$ cat config.mk
export PLATFORM = asap7
export DESIGN_NAME = mario_anim_ctrl_flat
export DESIGN_NICKNAME = d
export VERILOG_FILES = /design/src/rtl/mario_sprite_pkg.sv /design/src/rtl/mario_anim_ctrl_if.sv /design/src/rtl/mario_anim_ctrl_vsync_tick.sv /design/src/rtl/mario_anim_ctrl.sv /design/src/flat_wrapper.sv
export SDC_FILE = /design/constraint.sdc
export NUM_CORES = 1
export LEC_CHECK = 0
export BUFFER_PORTS_ARGS = -buffer_cell BUFx2_ASAP7_75t_R
export CAP_MARGIN = 20
export CORE_ASPECT_RATIO = 1.5
export CORE_UTILIZATION = 35
export CORNER = WC
export CTS_BUF_LIST = BUFx16f_ASAP7_75t_R
export DETAILED_ROUTE_END_ITERATION = 12
export GPL_ROUTABILITY_DRIVEN = 1
export GPL_TIMING_DRIVEN = 1
export PLACE_DENSITY_LB_ADDON = 0.12
export SYNTH_ARGS = -nofsm -noshare
export SYNTH_HDL_FRONTEND = slang
export SYNTH_SLANG_ARGS = --single-unit
$ cat constraint.sdc
# times in ps, capacitances in fF
create_clock -name Clk -period 1900 [get_ports Clk]
set_input_delay 95 -clock Clk [delete_from_list [all_inputs] [get_ports Clk]]
set_output_delay 95 -clock Clk [all_outputs]
set_load 1 [all_outputs]
$ cat src/rtl/mario_sprite_pkg.sv
// Shared types and defaults for the Mario animation controller:
// animation states, frame-select codes and sprite geometry.
package mario_sprite_pkg;

  localparam int SPRITE_W_DEF        = 21;
  localparam int SPRITE_H_DEF        = 21;
  localparam int FRAMES_PER_STEP_DEF = 6;
  localparam int ADDR_W_DEF          = 9;

  // Frame-select codes seen by the ROM mux / colour mapper.
  localparam logic [2:0] FSEL_STAND = 3'd0;
  localparam logic [2:0] FSEL_WALK1 = 3'd1;
  localparam logic [2:0] FSEL_WALK2 = 3'd2;
  localparam logic [2:0] FSEL_WALK3 = 3'd3;
  localparam logic [2:0] FSEL_JUMP  = 3'd4;

  typedef enum logic [2:0] {
    STAND = 3'd0,
    WALK1 = 3'd1,
    WALK2 = 3'd2,
    WALK3 = 3'd3,
    JUMP  = 3'd4
  } anim_state_t;

  // Map an animation state to the frame-select code of its ROM.
  function automatic logic [2:0] frame_code(anim_state_t s);
    case (s)
      WALK1:   return FSEL_WALK1;
      WALK2:   return FSEL_WALK2;
      WALK3:   return FSEL_WALK3;
      JUMP:    return FSEL_JUMP;
      default: return FSEL_STAND;
    endcase
  endfunction

  // Walk cycle successor: WALK1 -> WALK2 -> WALK3 -> WALK1.
  function automatic anim_state_t next_walk(anim_state_t s);
    case (s)
      WALK1:   return WALK2;
      WALK2:   return WALK3;
      default: return WALK1;
    endcase
  endfunction

endpackage

$ cat src/rtl/mario_anim_ctrl_if.sv
// Bus between the game logic (beam position, sprite position, keys,
// physics) and the animation controller (ROM address, frame select).
interface mario_anim_ctrl_if #(
  parameter int ADDR_W = 9
);
  logic [9:0]        DrawX;
  logic [9:0]        DrawY;
  logic [9:0]        mario_x;
  logic [9:0]        mario_y;
  logic              move_left;
  logic              move_right;
  logic              airborne;
  logic [ADDR_W-1:0] read_address;
  logic [2:0]        frame_sel;
  logic              facing_left;
  logic              sprite_on;

  // Game-logic side: drives beam/position/keys, consumes sprite outputs.
  modport master (
    output DrawX, DrawY, mario_x, mario_y, move_left, move_right, airborne,
    input  read_address, frame_sel, facing_left, sprite_on
  );

  // Controller side.
  modport slave (
    input  DrawX, DrawY, mario_x, mario_y, move_left, move_right, airborne,
    output read_address, frame_sel, facing_left, sprite_on
  );
endinterface

$ cat src/rtl/mario_anim_ctrl_vsync_tick.sv
// Brings the VSync (frame_clk) into the Clk domain and emits a one-Clk
// pulse on each synchronised rising edge.
module vsync_tick (
  input  logic Clk,
  input  logic Reset_n,
  input  logic frame_clk,
  output logic tick
);

  logic sync1_q, sync2_q, prev_q;

  // Two-flop synchroniser plus edge history.
  always_ff @(posedge Clk or negedge Reset_n) begin
    if (!Reset_n) begin
      // NOTE: all three flops reset to 1 so a VSync already high at release
      // cannot look like a rising edge while the synchroniser refills.
      sync1_q <= 1'b1;
      sync2_q <= 1'b1;
      prev_q  <= 1'b1;
    end else begin
      // NOTE: non-blocking assignments make every flop sample the old value,
      // which is what gives the chain its two-stage delay.
      sync1_q <= frame_clk;
      sync2_q <= sync1_q;
      prev_q  <= sync2_q;
    end
  end

  assign tick = sync2_q & ~prev_q;

endmodule

$ cat src/rtl/mario_anim_ctrl.sv
// Mario animation controller: VSync-paced frame FSM plus a one-Clk
// beam-to-ROM address pipeline.
// Build option MARIO_MIRROR_LEFT_EN: left-facing frames reuse the
// right-facing ROMs by mirroring the column index.
module mario_anim_ctrl
  import mario_sprite_pkg::*;
#(
  parameter int SPRITE_W        = SPRITE_W_DEF,
  parameter int SPRITE_H        = SPRITE_H_DEF,
  parameter int FRAMES_PER_STEP = FRAMES_PER_STEP_DEF,
  parameter int ADDR_W          = ADDR_W_DEF
) (
  input  logic               Clk,
  input  logic               Reset_n,
  input  logic               frame_clk,
  mario_anim_ctrl_if.slave   bus
);

  localparam int CNT_W = (FRAMES_PER_STEP > 1) ? $clog2(FRAMES_PER_STEP) : 1;
  localparam logic [CNT_W-1:0] CNT_LAST = CNT_W'(FRAMES_PER_STEP - 1);

  logic tick;

  vsync_tick u_tick (
    .Clk       (Clk),
    .Reset_n   (Reset_n),
    .frame_clk (frame_clk),
    .tick      (tick)
  );

  anim_state_t       state_q, state_d;
  logic [CNT_W-1:0]  step_cnt_q, step_cnt_d;
  logic              facing_q, facing_d;
  logic [2:0]        frame_sel_q;
  logic [ADDR_W-1:0] addr_q, addr_d;
  logic              sprite_on_q, sprite_on_d;
  logic              dir;

  logic [10:0] col, row, col_eff;
  logic        in_box;

  assign dir = bus.move_left ^ bus.move_right;

  // State, counter, facing and output registers.
  always_ff @(posedge Clk or negedge Reset_n) begin
    if (!Reset_n) begin
      state_q     <= STAND;
      step_cnt_q  <= '0;
      facing_q    <= 1'b0;
      frame_sel_q <= FSEL_STAND;
      addr_q      <= '0;
      sprite_on_q <= 1'b0;
    end else begin
      state_q     <= state_d;
      step_cnt_q  <= step_cnt_d;
      facing_q    <= facing_d;
      frame_sel_q <= frame_code(state_q);
      addr_q      <= addr_d;
      sprite_on_q <= sprite_on_d;
    end
  end

  // Next-state logic; everything holds unless a VSync tick arrives.
  always_comb begin
    // NOTE: defaults first so every path assigns every output -- no latches.
    state_d    = state_q;
    step_cnt_d = step_cnt_q;
    facing_d   = facing_q;
    if (tick) begin
      if (bus.airborne) begin
        state_d    = JUMP;
        step_cnt_d = '0;
      end else begin
        case (state_q)
          STAND, JUMP: begin
            state_d    = dir ? WALK1 : STAND;
            step_cnt_d = '0;
          end
          default: begin
            if (!dir) begin
              state_d    = STAND;
              step_cnt_d = '0;
            end else if (step_cnt_q == CNT_LAST) begin
              state_d    = next_walk(state_q);
              step_cnt_d = '0;
            end else begin
              step_cnt_d = step_cnt_q + 1'b1;
            end
          end
        endcase
        // Direction only changes on the ground with exactly one key held.
        if (dir) facing_d = bus.move_left;
      end
    end
  end

  // Beam-relative sprite coordinates; 11-bit so negatives never alias.
  always_comb begin
    col    = {1'b0, bus.DrawX} - {1'b0, bus.mario_x};
    row    = {1'b0, bus.DrawY} - {1'b0, bus.mario_y};
    in_box = !col[10] && (col < 11'(SPRITE_W)) &&
             !row[10] && (row < 11'(SPRITE_H));
`ifdef MARIO_MIRROR_LEFT_EN
    col_eff = facing_q ? (11'(SPRITE_W - 1) - col) : col;
`else
    col_eff = col;
`endif
    sprite_on_d = in_box;
    addr_d      = in_box ? (ADDR_W'(row) * ADDR_W'(SPRITE_W) + ADDR_W'(col_eff))
                         : '0;
  end

  assign bus.read_address = addr_q;
  assign bus.frame_sel    = frame_sel_q;
  assign bus.facing_left  = facing_q;
  assign bus.sprite_on    = sprite_on_q;

endmodule
$ cat src/flat_wrapper.sv
// flat-port wrapper written by rule: the top's interface ports become plain ports
module mario_anim_ctrl_flat import mario_sprite_pkg::*;
#(
  parameter int SPRITE_W        = SPRITE_W_DEF,
  parameter int SPRITE_H        = SPRITE_H_DEF,
  parameter int FRAMES_PER_STEP = FRAMES_PER_STEP_DEF,
  parameter int ADDR_W          = ADDR_W_DEF
)
  (Clk, Reset_n, frame_clk, bus_DrawX, bus_DrawY, bus_mario_x, bus_mario_y, bus_move_left, bus_move_right, bus_airborne, bus_read_address, bus_frame_sel, bus_facing_left, bus_sprite_on);
  mario_anim_ctrl_if #(.ADDR_W(ADDR_W)) bus_i ();
  input  logic Clk;
  input  logic Reset_n;
  input  logic frame_clk;
  input wire logic [$bits(bus_i.DrawX)-1:0] bus_DrawX;
  input wire logic [$bits(bus_i.DrawY)-1:0] bus_DrawY;
  input wire logic [$bits(bus_i.mario_x)-1:0] bus_mario_x;
  input wire logic [$bits(bus_i.mario_y)-1:0] bus_mario_y;
  input wire logic [$bits(bus_i.move_left)-1:0] bus_move_left;
  input wire logic [$bits(bus_i.move_right)-1:0] bus_move_right;
  input wire logic [$bits(bus_i.airborne)-1:0] bus_airborne;
  output wire logic [$bits(bus_i.read_address)-1:0] bus_read_address;
  output wire logic [$bits(bus_i.frame_sel)-1:0] bus_frame_sel;
  output wire logic [$bits(bus_i.facing_left)-1:0] bus_facing_left;
  output wire logic [$bits(bus_i.sprite_on)-1:0] bus_sprite_on;
  assign bus_i.DrawX = bus_DrawX;
  assign bus_i.DrawY = bus_DrawY;
  assign bus_i.mario_x = bus_mario_x;
  assign bus_i.mario_y = bus_mario_y;
  assign bus_i.move_left = bus_move_left;
  assign bus_i.move_right = bus_move_right;
  assign bus_i.airborne = bus_airborne;
  assign bus_read_address = bus_i.read_address;
  assign bus_frame_sel = bus_i.frame_sel;
  assign bus_facing_left = bus_i.facing_left;
  assign bus_sprite_on = bus_i.sprite_on;
  mario_anim_ctrl #(.SPRITE_W(SPRITE_W), .SPRITE_H(SPRITE_H), .FRAMES_PER_STEP(FRAMES_PER_STEP), .ADDR_W(ADDR_W)) u_core (.Clk(Clk), .Reset_n(Reset_n), .frame_clk(frame_clk), .bus(bus_i));
endmodule
Yosys cells after proc, flatten, opt, wreduce, memory -nomap -nowiden
Cells that the tools add are included.

Reductions and logical operators: 9. $add $sub $neg: 4. Multipliers: 1. Order comparisons: 2. Mux-type cells: 12. Bitwise operators: 4. Equality and inequality tests: 6.

Operators with widths (number): 3-bit two-way mux (8); 11-bit by 5-bit < comparator with 1-bit output (second input constant) (2); 10-bit by 10-bit subtractor with 11-bit output (2); 3-bit one-hot mux with 4 select lines (1); 9-bit adder (1); 9-bit by 5-bit multiplier with 9-bit output (second input constant) (1); 9-bit two-way mux (1); 3-bit by 2-bit == test with 1-bit output (second input constant) (2); 3-bit == test (second input constant) (2); 4-bit inequality test (second input constant) (1); 2-bit one-hot mux with 2 select lines (1); 3-bit by 1-bit adder with 3-bit output (second input constant) (1); 3-bit by 1-bit == test with 1-bit output (second input constant) (1); 1-bit logical AND (3); 3-bit zero test (1); 3-bit AND reduction (1); 1-bit zero test (2); 1-bit inverter (2); 2-bit AND reduction (1); 2-bit OR reduction (1); 1-bit AND (1); 1-bit two-way mux (1); 1-bit XOR (1).

Register bits: 23. Word-level logic and storage cells: 47. Input port bits: 46. Output and inout port bits: 14.

Longest topological paths before layout
Gate-level depths: netlist of the first run.

Depth after elaboration: 6. Mapped depth: 21. Depth with buffers taken out: 20.

By module
From an unflattened synthesis of the first run, not the netlist that was laid out.

Cells, all modules: 348. Area total of the unflattened synthesis: 44.600 um2.

By module, submodules not included: mario_anim_ctrl (cells an instance 341, area an instance 43.142 um2, times used 1, sequential area each 7.582 um2); vsync_tick (cells an instance 7, area an instance 1.458 um2, times used 1, sequential area each 1.137 um2).

Least setup slack after synthesis of the first run
OpenSTA, ideal clock, no wires.

Path type: input to register. From: input port bus_DrawX[0]. To: register u_core.addr_q[8] (netlist: u_core.bus.read_address[8]). Data required time: 1889.4 ps. Stages: 20. Library setup time: 10.6 ps. Buffers on the path: 1. Arrival time: 1064.1 ps. Slack: 825.3 ps. Path through: INVx1 -> AND2x2 -> FAx1 -> AO22x2 -> OA211x2 -> AOI221x1 -> FAx1 -> XNOR2x2 -> XNOR2x2 -> FAx1 -> FAx1 -> XNOR2x2 -> OA21x2 -> OA211x2 -> OA21x2 -> OA211x2 -> OR4x1 -> XNOR2x1 -> OA211x2 -> BUFx6f.

Cells in the longest elaborated chain, start to end: 6. Elaborated cells between the ends (all ways): 8. Classes of those cells: add/sub (2); order compare (1); mux (1); reduce/logical (4).

Ends and longest elaborated chain: from (decl) (line flat_wrapper.sv:14) `input wire logic [$bits(bus_i.DrawX)-1:0] bus_DrawX;`; 10-bit by 10-bit subtractor with 11-bit output * (line mario_anim_ctrl.sv:99) `col = {1'b0, bus.DrawX} - {1'b0, bus.mario_x};`; 11-bit by 5-bit < comparator with 1-bit output / 1-bit zero test (equally long branches) (line mario_anim_ctrl.sv:101) `in_box = !col[10] && (col < 11'(SPRITE_W)) &&`; 1-bit logical AND (2 in series) (line mario_anim_ctrl.sv:101); 1-bit logical AND (line mario_anim_ctrl.sv:102) `!row[10] && (row < 11'(SPRITE_H));`; 9-bit two-way mux * (line mario_anim_ctrl.sv:109) `addr_d = in_box ? (ADDR_W'(row) * ADDR_W'(SPRITE_W) + ADDR_W'(col_eff))`; named net u_core.addr_d[8] (line mario_anim_ctrl.sv:35) `logic [ADDR_W-1:0] addr_q, addr_d;`; to (signal assigned) (line mario_anim_ctrl.sv:58) `addr_q <= addr_d;`; to (decl) (line mario_anim_ctrl.sv:35).

Mark *: on every way through the listed nets, which the timed path passes. The rest lies on a longest branch. A chain may end at the register's enable or synchronous reset.

Worst setup path after layout of the first run
From: input port bus_DrawX[0]. To: register u_core.addr_q[8] (netlist: u_core.bus.read_address[8]).

Cells in the longest elaborated chain, start to end: 6. Elaborated cells between the ends (all ways): 8. Classes of those cells: add/sub (2); order compare (1); mux (1); reduce/logical (4).

Ends and longest elaborated chain (line): 10-bit by 10-bit subtractor with 11-bit output * (mario_anim_ctrl.sv:99); 11-bit by 5-bit < comparator with 1-bit output / 1-bit zero test (equally long branches) (mario_anim_ctrl.sv:101); 1-bit logical AND (2 in series) (mario_anim_ctrl.sv:101); 1-bit logical AND (mario_anim_ctrl.sv:102); 9-bit two-way mux * (mario_anim_ctrl.sv:109).

Every way passes the cells marked *; elsewhere a longest branch is shown, timed or not.

==> impl_metrics.ini, run 1 <==
[cells_and_area]
final_cells = 496
fin_util_pct = 43.6
fill_cells = 606
drive_gt1_share_pct = 45.8
diodes = 0
area_growth_syn_to_layout_pct = 21.6
nets = 457

[clock_network]
cts_tree = built
cts.path.max_buffers = 2
htreeDepth = 1
cts_resized = 0
cts_hold_buf = 0
cts.reportedPaths.clkPinSlew_ps = 15
cts.sinks = 23
cts_setup_buffers = 0
clock_latency_ps = 51
cts_buffers = 3
clockRootBuffer = BUFx16f

[timing]
period_needed_ps = 1080
setup_viol = 0
slew_headroom_pct = 44.3
worst_slew_pin_slew_ps = 178
clock_skew_ps = 2.49
setup_tns_ps = 0
rsz0062_at_grt = no
drv_slew = 0
fmaxAchievable_ghz = 0.926
fin_crit_sh_pct = 56.8
finalHoldViolCount = 0

[power_and_ir_drop]
switchingPower_uw = 30.6
peakVddDrop_mv = 0.593
swShare_pct = 38.5
p_comb_share_pct = 73.7
pwr-share-clk_pct = 15.7
power_uw = 79.6
pwr-share-seq_pct = 10.6
p_leak_nw = 466
cellPowerDensity_nw_per_um2 = 1600
internal_power_uw = 48.5

[worst_setup_path]
arrival_ps = 1098
setup.worst_path.end_class = flop
crit_fanout = 4
path_class = in -> reg
cp.required_ps = 1918
rr_worst_depth = 5
startpoint_type = primary input

[placed_design]
dp_cells = 492
gp_congestion = 0.500
port_buffers = 59
post-dp-hpwl_um = 657

[detailed_routing]
vias_per_cell = 5.80
wl_um = 717
drt_pass1_iterations = 2
drt_iter0_markers = 57
drc = 0
ant_nets = 0
wire_per_inst_um = 1.45
vias = 2877

[global_routing]
grt_util_all_layers_pct = 5.47
grt_overflow_total = 0
grt_pass1_wl_um = 1230
grt_pass1_vias = 2922
grt_max_degree = 24

[synth]
syn_area_um2 = 40.9
ys_types = 38
yosysTopAreaCellShare_pct = 21.3
yosysWarnings = 1
synth_cells = 317
async_reset_ff_share_pct = 100
synth-seq-cells = 23
avgSynthCellArea_um2 = 0.129
synth_area_leaders = DFFASRHQNx1 (21%), XNOR2x2 (17%), INVx1 (5.7%)
yosys_most_used_dff = DFFASRHQNx1
yosysTopAreaCell = DFFASRHQNx1
synth_seq_area_share_pct = 21.3

[min_path]
hold_depth = 1
hp-class = in -> reg

[flow_run]
cap_violations = 0

[die]
dieHeight_um = 15.2
initial_utilization_pct = 35.9
io_pins = 60
core_um2 = 114
rows = 48
die-area_um2 = 165
die_w_um = 10.8

[status]
status = completed
[path summary, 6_finish.rpt]
check,startpoint,endpoint,slack [ps]
max,bus_DrawX[0],u_core.bus.read_address[8],820
min,frame_clk,u_core.u_tick.sync1_q,48
max in group asynchronous,Reset_n,u_core.u_tick.prev_q,1749
min reg2reg,u_core.u_tick.sync1_q,u_core.u_tick.sync2_q,69
min in group asynchronous,Reset_n,u_core.bus.frame_sel[0],69
max reg2reg,u_core.step_cnt_q[1],u_core.state_q[1],1564
[placed cells by master (no fill, tap or decap), types with 2 or more instances in the layout]
master and instances:
OA21x2 13, OR3x1 9, BUFx16f 3, AO221x1 4
XOR2x2 11, OAI21x1 2, AO22x1 3, DFFASRHQNx1 23
AND2x2 14, OR4x1 2, AND4x1 11, AND5x1 3
AOI221x1 2, INVx2 2, MAJx2 15, INVx1 54
NOR2x1 11, FAx1 10, AO31x2 5, BUFx2 59
XNOR2x2 44, NAND2x1 13, AO21x1 21, OR2x2 8
TIEHIx1 23, OA211x2 6, OAI22x1 2, NAND3x1 2
NOR3x1 3, AOI21x1 3, AND3x1 12
[stage by stage]
step	setup slack [ps]	area, µm²	hold WS, ps
global placement	780	48.8	70.5
CTS	814	49.8	46.8
finish	820	49.8	47.5
detailed placement	761	48.8	69.7
global route	779	49.8	46.8
floorplan	825	41.9	52.2
[Yosys cell counts, types with 2 or more instances]
| cell | count |
|---|---|
| AND2x2 | 14 |
| AND3x1 | 12 |
| AND4x1 | 11 |
| AND5x1 | 3 |
| AO21x1 | 21 |
| AO221x1 | 4 |
| AO22x1 | 3 |
| AO31x2 | 5 |
| AOI21x1 | 3 |
| AOI221x1 | 2 |
| DFFASRHQNx1 | 23 |
| FAx1 | 10 |
| INVx1 | 53 |
| INVx2 | 2 |
| MAJx2 | 15 |
| NAND2x1 | 13 |
| NAND3x1 | 2 |
| NOR2x1 | 11 |
| NOR3x1 | 3 |
| OA211x2 | 6 |
| OA21x2 | 13 |
| OAI21x1 | 2 |
| OAI22x1 | 2 |
| OR2x2 | 8 |
| OR3x1 | 9 |
| OR4x1 | 2 |
| XNOR2x2 | 44 |
| XOR2x2 | 11 |
[critical path, stage by stage]
cell and delay, ps:
BUFx2 23, INVx1 17, AND2x2 35, FAx1 63
AO22x2 58, OA211x2 39, AOI221x1 54, FAx1 66
XNOR2x2 78, XNOR2x2 49, FAx1 85, FAx1 54
XNOR2x2 71, OA21x2 31, OA211x2 59, OA21x2 44
OA211x2 49, OR4x1 63, XNOR2x1 20, OA211x2 41
[sequential cells by signal, summed over array words and instances (netlist names)]
signal,cells
u_core.bus.facing_left,1
u_core.bus.frame_sel,3
u_core.bus.read_address,9
u_core.bus.sprite_on,1
u_core.state_q,3
u_core.step_cnt_q,3
u_core.u_tick.prev_q,1
u_core.u_tick.sync1_q,1
u_core.u_tick.sync2_q,1
[routing by layer]
layer  vias to the layer above  part of all wire (%)  track usage, %  routed length (µm)
M5                           0                   4.9            1.83                  35
M2                        1551                    32            9.80                 232
M6                           0                     0               0                   0
M4                          34                   5.7            1.41                  41
M3                         104                    57            13.2                 408
M7                           -                     0               0                   0
M1                        1188                     -               -                   -
[area by class of cell]
type,count,area [µm²],share of cell area (%)
sequential,23,8.72,17.5
timing repair buffer,59,4.30,8.64
tie,23,1.01,2.02
clock buffer,3,0.962,1.93
clock inverter,1,0.0437,0.0878
multi-input combinational,235,29.5,59.2
inverter,56,2.51,5.04
tap,96,2.80,5.62
[power groups by stage]
| stage | combinational, mW | sequential [mW] | clock (mW) |
|---|---|---|---|
| 3_3_place_gp | 0.0587 | 0.00856 | 0 |
| 4_1_cts | 0.0591 | 0.00845 | 0.0127 |
| 6_report | 0.0586 | 0.00844 | 0.0125 |
| 3_5_place_dp | 0.0591 | 0.00857 | 0 |
| 5_1_grt | 0.0618 | 0.00849 | 0.0129 |
| 2_1_floorplan | 0.0530 | 0.00853 | 0 |
[cells by family (layout without fill, tap and decap cells)]
family                     after synthesis  count (layout)  share of synthesized area, %
AOI/OAI and AO/OA                       66              66                          19.8
xor gates and xnor gates                56              56                          22.0
adders and majority gates               25              25                          9.79
buffers and inverters                   58             119                          6.66
DFF                                     23              23                          21.3
other                                    1              23                         0.107
and+or+nand+nor                         88              88                          20.4
Note: power is estimated with default switching activity, not from simulation.
==> inputs of run 2 (changes only) <==
clock period = 970 ps   (was 1900 ps; I/O delays follow)
==> run 2 against run 1 <==
  * Setup slack worse by 820 ps
  * Clock power rose by 100%
  * Die area stayed put
  * Sequential cell count did not move
  * Power increased by 110%
==> impl_metrics.ini, run 2 (same netlist as run 1, synthesis figures left out) <==
[power_and_ir_drop]
p_leak_nw = 499
peakVddDrop_mv = 0.945
cellPowerDensity_nw_per_um2 = 3150

[timing]
rsz0062_at_grt = yes
clock_skew_ps = 2.88
worst_slew_pin_slew_ps = 161
setup_viol = 0
drv_slew = 0
setup_tns_ps = 0
fmaxAchievable_ghz = 1.03
slew_headroom_pct = 49.6
finalHoldViolCount = 0
period_needed_ps = 969
fin_crit_sh_pct = 99.9

[detailed_routing]
vias = 2923
wl_m3_um = 426
vias_per_cell = 5.64
drt_pass1_iterations = 2
wl_m4_um = 49
ant_nets = 0
m2Wirelength_um = 249
drt_iter0_markers = 22
dr.max_layer_used = M5
wire_per_inst_um = 1.45
wl_um = 753
drc = 0

[clock_network]
htreeDepth = 1
clock_latency_ps = 52
cts.reportedPaths.clkPinSlew_ps = 16
cts.sinks = 23
cts_buffers = 3
clockRootBuffer = BUFx16f
cts.path.max_buffers = 2
cts_tree = built

[worst_setup_path]
cp.required_ps = 1011
setup.worst_path.end_class = flop
crit_fanout = 4
worst_r2r_endpoint = u_core.state_q[1]
rr_worst_depth = 5
timing.critical_path.cells = BUFx12f, INVx11, AND2x4, FAx1, OA21x2, OA211x2, AOI221x1, FAx1, XNOR2x2, XNOR2x2, FAx1, FAx1, XNOR2x2, OA21x2, OA211x2, OA21x2, OA211x2, OR4x1, XNOR2x1, OA211x2
arrival_ps = 1010
critPathSlowestCell = FAx1
r2r_slack_ps = 643
crit_family = compound AO/OA/AOI/OAI gates
slowest_delay_ps = 94
reg2reg_from = u_core.step_cnt_q[1]
startpoint = bus_DrawX[0]
crit_buf_inv = 2
startpoint_type = primary input
path_class = in -> reg

[cells_and_area]
drive_gt1_share_pct = 49.3
area_growth_syn_to_layout_pct = 26.6
final_common_cell = BUFx2
diodes = 0
largest_reg_flops = 9
nets = 479
fill_cells = 640
multi_input_area_um2 = 29.5
final_cells = 518
layout_common_cells = BUFx2 (80), INVx1 (51), XNOR2x2 (44)
seq_area_um2 = 8.72

[min_path]
hold_start = frame_clk
hp-class = in -> reg
holdPathEnd = u_core.u_tick.sync1_q
hold_depth = 2

[placed_design]
gp_congestion = 0.527
post-dp-hpwl_um = 679
port_buffers = 59
dp_cells = 510

[global_routing]
grt_pass1_wl_um = 1290
grt_pass1_vias = 3011
grt_util_all_layers_pct = 5.79
grt_overflow_total = 0
grt_max_degree = 24

[die]
io_pins = 60
initial_utilization_pct = 35.9
rows = 48
dieHeight_um = 15.2
core_um2 = 114
die-area_um2 = 165
die_w_um = 10.8

[flow_run]
cap_violations = 0

[status]
status = completed
-- run 2: changes by cell type in the layout (fill, tap and decap cells not counted), sizes merged --
cell,change
BUF,+22
-- run 2: layout make-up --
type	count	area share [%]
Multi-Input combinational cell	235	56.9
Clock buffer	3	1.86
Tap cell	96	5.40
Timing Repair Buffer	81	11.8
Clock inverter	1	0.169
Inverter	56	5.15
Sequential cell	23	16.8
Tie cell	23	1.94
-- run 2: metrics by stage --
step	util [%]	total power, mW	setup slack [ps]	hold slack (ps)	cell area [µm²]
finish	45.4	0.163	1.09	24.8	51.8
global route	45.4	0.170	-23.9	24.7	51.8
CTS	45.2	0.164	4.83	24.7	51.5
detailed placement	44.1	0.138	-86.2	55.8	50.3
global placement	44.1	0.137	-73.1	55.7	50.3
floorplan	-	0.120	-52.5	5.66	42.1
-- run 2: power breakdown --
| part | leakage [nW] | total [mW] | switching (mW) | internal, mW |
|---|---|---|---|---|
| Clock | 22.6 | 0.0256 | 0.00842 | 0.0172 |
| Combinational | 430 | 0.121 | 0.0543 | 0.0663 |
| Sequential | 46.4 | 0.0165 | 0.000699 | 0.0157 |
-- run 2: how the worst max path moves through the flow --
stage | to | slack, ps | cells after the start
floorplan | u_core.bus.read_address[8] | -53 | 20
global placement | u_core.bus.read_address[8] | -73 | 20
detailed placement | u_core.bus.read_address[8] | -86 | 20
CTS | u_core.bus.read_address[8] | 5 | 20
global route | u_core.bus.read_address[8] | -24 | 20
finish | u_core.bus.read_address[8] | 1 | 20
-- run 2: per-layer routing --
layer	GRT usage [%]	vias to the layer above
M4	1.91	26
M6	0	0
M1	-	1234
M7	0	-
M2	10.4	1584
M5	1.45	0
M3	13.9	79
-- run 2: timing repair --
action	CTS	global route
setup buffers	1	2
resized for setup	2	3
endpoints found under the setup margin	1	1
hold buffers	1	0
hold endpoints to repair	1	0
pin swaps	10	14
==> inputs of run 3 (changes only) <==
SKIP_LAST_GASP = 1   (was not set)
SYNTH_HIERARCHICAL = 1   (was not set)
SYNTH_MINIMUM_KEEP_SIZE = 0   (was not set)
==> run 3 against run 2 <==
  * Core utilization down 2.1 points
  * Area after synthesis up 8.9%
  * Register-to-register slack worse by 56 ps
  * Final cell count up 2.7%
  * Critical endpoint is now u_core/bus.read_address[8]
  * Die area up 7.5%
==> impl_metrics.ini, run 3 <==
[timing]
period_needed_ps = 893
worst_slew_pin_slew_ps = 230
fmaxAchievable_ghz = 1.12
slew_headroom_pct = 28.1
setup_tns_ps = 0
clock_skew_ps = 1.46
finalHoldViolCount = 0
setup_viol = 0
drv_slew = 0
rsz0062_at_grt = no
fin_crit_sh_pct = 92.0

[detailed_routing]
wl_um = 804
m2Wirelength_um = 265
drt_pass1_iterations = 3
wl_m4_um = 50
drc = 0
ant_nets = 0
vias = 3111
drt_iter0_markers = 61
vias_per_cell = 5.85
wire_per_inst_um = 1.51
wl_m3_um = 450
dr.max_layer_used = M5

[die]
die_w_um = 11.2
initial_utilization_pct = 36.0
dieHeight_um = 15.8
die-area_um2 = 177
core_um2 = 124
rows = 50
io_pins = 60

[worst_setup_path]
arrival_ps = 912
cp.required_ps = 989
path_class = in -> reg
startpoint_type = primary input
setup.worst_path.end_class = flop
crit_fanout = 4

[placed_design]
post-dp-hpwl_um = 744
gp_congestion = 0.500
port_buffers = 59
detailed_place.area_um2 = 52.6

[global_routing]
grt_pass1_vias = 3175
grt_overflow_total = 0
grt_max_degree = 24
grt_pass1_wl_um = 1350
grt_util_all_layers_pct = 5.81

[cells_and_area]
fin_area_um2 = 53.7
diodes = 0
final_common_cell = BUFx2
nets = 490
area_growth_syn_to_layout_pct = 20.3
drive_gt1_share_pct = 48.4
layout_common_cells = BUFx2 (61), INVx1 (58), XNOR2x2 (34)
fin_util_pct = 43.3
largest_reg_flops = 9

[clock_network]
cts_setup_buffers = 0
cts.reportedPaths.clkPinSlew_ps = 15
cts.path.max_buffers = 2
clockRootBuffer = BUFx16f
htreeDepth = 1
cts.sinks = 23
cts_buffers = 3
clock_latency_ps = 51
cts_tree = built

[status]
status = completed

[power_and_ir_drop]
p_leak_nw = 507
power_uw = 155
cellPowerDensity_nw_per_um2 = 2880
peakVddDrop_mv = 1.12

[synth]
yosysMostFrequentCell = INVx1
synth_seq_area_share_pct = 19.5
async_reset_ff_share_pct = 100
synth_common_cells = INVx1 (58), XNOR2x2 (34), AND2x2 (23), DFFASRHQNx1 (23), XOR2x2 (16)
synth-seq-cells = 23
yosysWarnings = 34
avgSynthCellArea_um2 = 0.128
synth_area_leaders = DFFASRHQNx1 (20%), XNOR2x2 (12%), XOR2x2 (5.8%)
syn_area_um2 = 44.6
yosys_most_used_dff = DFFASRHQNx1
ys_types = 45
synth_cells = 348
yosysTopAreaCellShare_pct = 19.5
yosysTopAreaCell = DFFASRHQNx1

[flow_run]
cap_violations = 0

[min_path]
hp-class = in -> async
-- run 3: cell types whose count changed after synthesis, sizes merged, moves of 5 or more --
cell	change
AND2	+11
XNOR2	-9
INV	+8
OR2	+7
AND4	-6
AO21	-6
NOR2	-5
OR3	+5
XOR2	+5
-- run 3: routing by layer --
metal / GRT usage, % / vias up
M1: - / 1296
M2: 10.3 / 1690
M3: 13.6 / 96
M4: 1.66 / 29
M5: 2.32 / 0
M6: 0 / 0
M7: 0 / -
-- run 3: worst paths after layout --
path                                  startpoint                          to  slack (ps)  depth (start not counted)
max in group asynchronous                Reset_n       u_core/u_tick/sync2_q         864                          1
setup / recovery                    bus_DrawX[2]  u_core/bus.read_address[8]          77                         19
hold / removal                           Reset_n  u_core/bus.read_address[1]          24                          1
setup reg to reg           u_core/u_tick/sync2_q           u_core/state_q[1]         587                          7
min in group Clk                       frame_clk       u_core/u_tick/sync1_q          27                          2
hold reg to reg            u_core/u_tick/sync1_q       u_core/u_tick/sync2_q          71                          1
-- run 3: metrics by stage --
stage / std cells / worst slack, ps / hold WS [ps]
floorplan: 369 / 73.6 / 5.66
global placement: 527 / 35.3 / 55.8
detailed placement: 527 / 21.4 / 55.6
CTS: 532 / 78.1 / 25.3
global route: 532 / 55.7 / 26.5
finish: 532 / 77.4 / 24.3
-- run 3: repair_timing --
item,4_1_cts,5_1_grt
hold buffers,1,0
endpoints found under the hold margin,1,0
gates resized for setup,0,0
endpoints found under the setup margin,0,0
-- run 3: logic make-up after synthesis --
logic type / share of synthesized area (%)
compound gates: 22.6
fa+ha+maj: 8.27
simple gates: 23.5
flops: 19.5
xor+xnor: 18.8
buf+inv: 7.13
other cells: 0.196
-- run 3: final cells by class --
type,instances,area [µm²]
fillers,702,70.3
multi-input cells,257,32.6
flip-flops and latches,23,8.72
repair buffers,61,4.45
inverters,64,2.95
well taps,100,2.92
tie cells,23,1.01
clock buffers,3,0.962
clock inverters,1,0.0583
-- run 3: power by group --
group	switching, mW	internal [mW]
combinational	0.0487	0.0624
sequential	0.00130	0.0170
clock	0.00789	0.0169
total	0.0579	0.0963
-- run 3: critical path: stages --
cell and delay, ps:
BUFx2 33, INVx2 19, OA21x2 37, AO32x1 54, OR5x1 73, AND5x1 46
XNOR2x2 55, XNOR2x2 61, FAx1 67, INVx1 30, FAx1 36, XOR2x2 62
NOR3x1 27, OR4x1 70, AND4x1 36, OA22x2 38, OR2x2 36, XNOR2x2 43
OA211x2 36
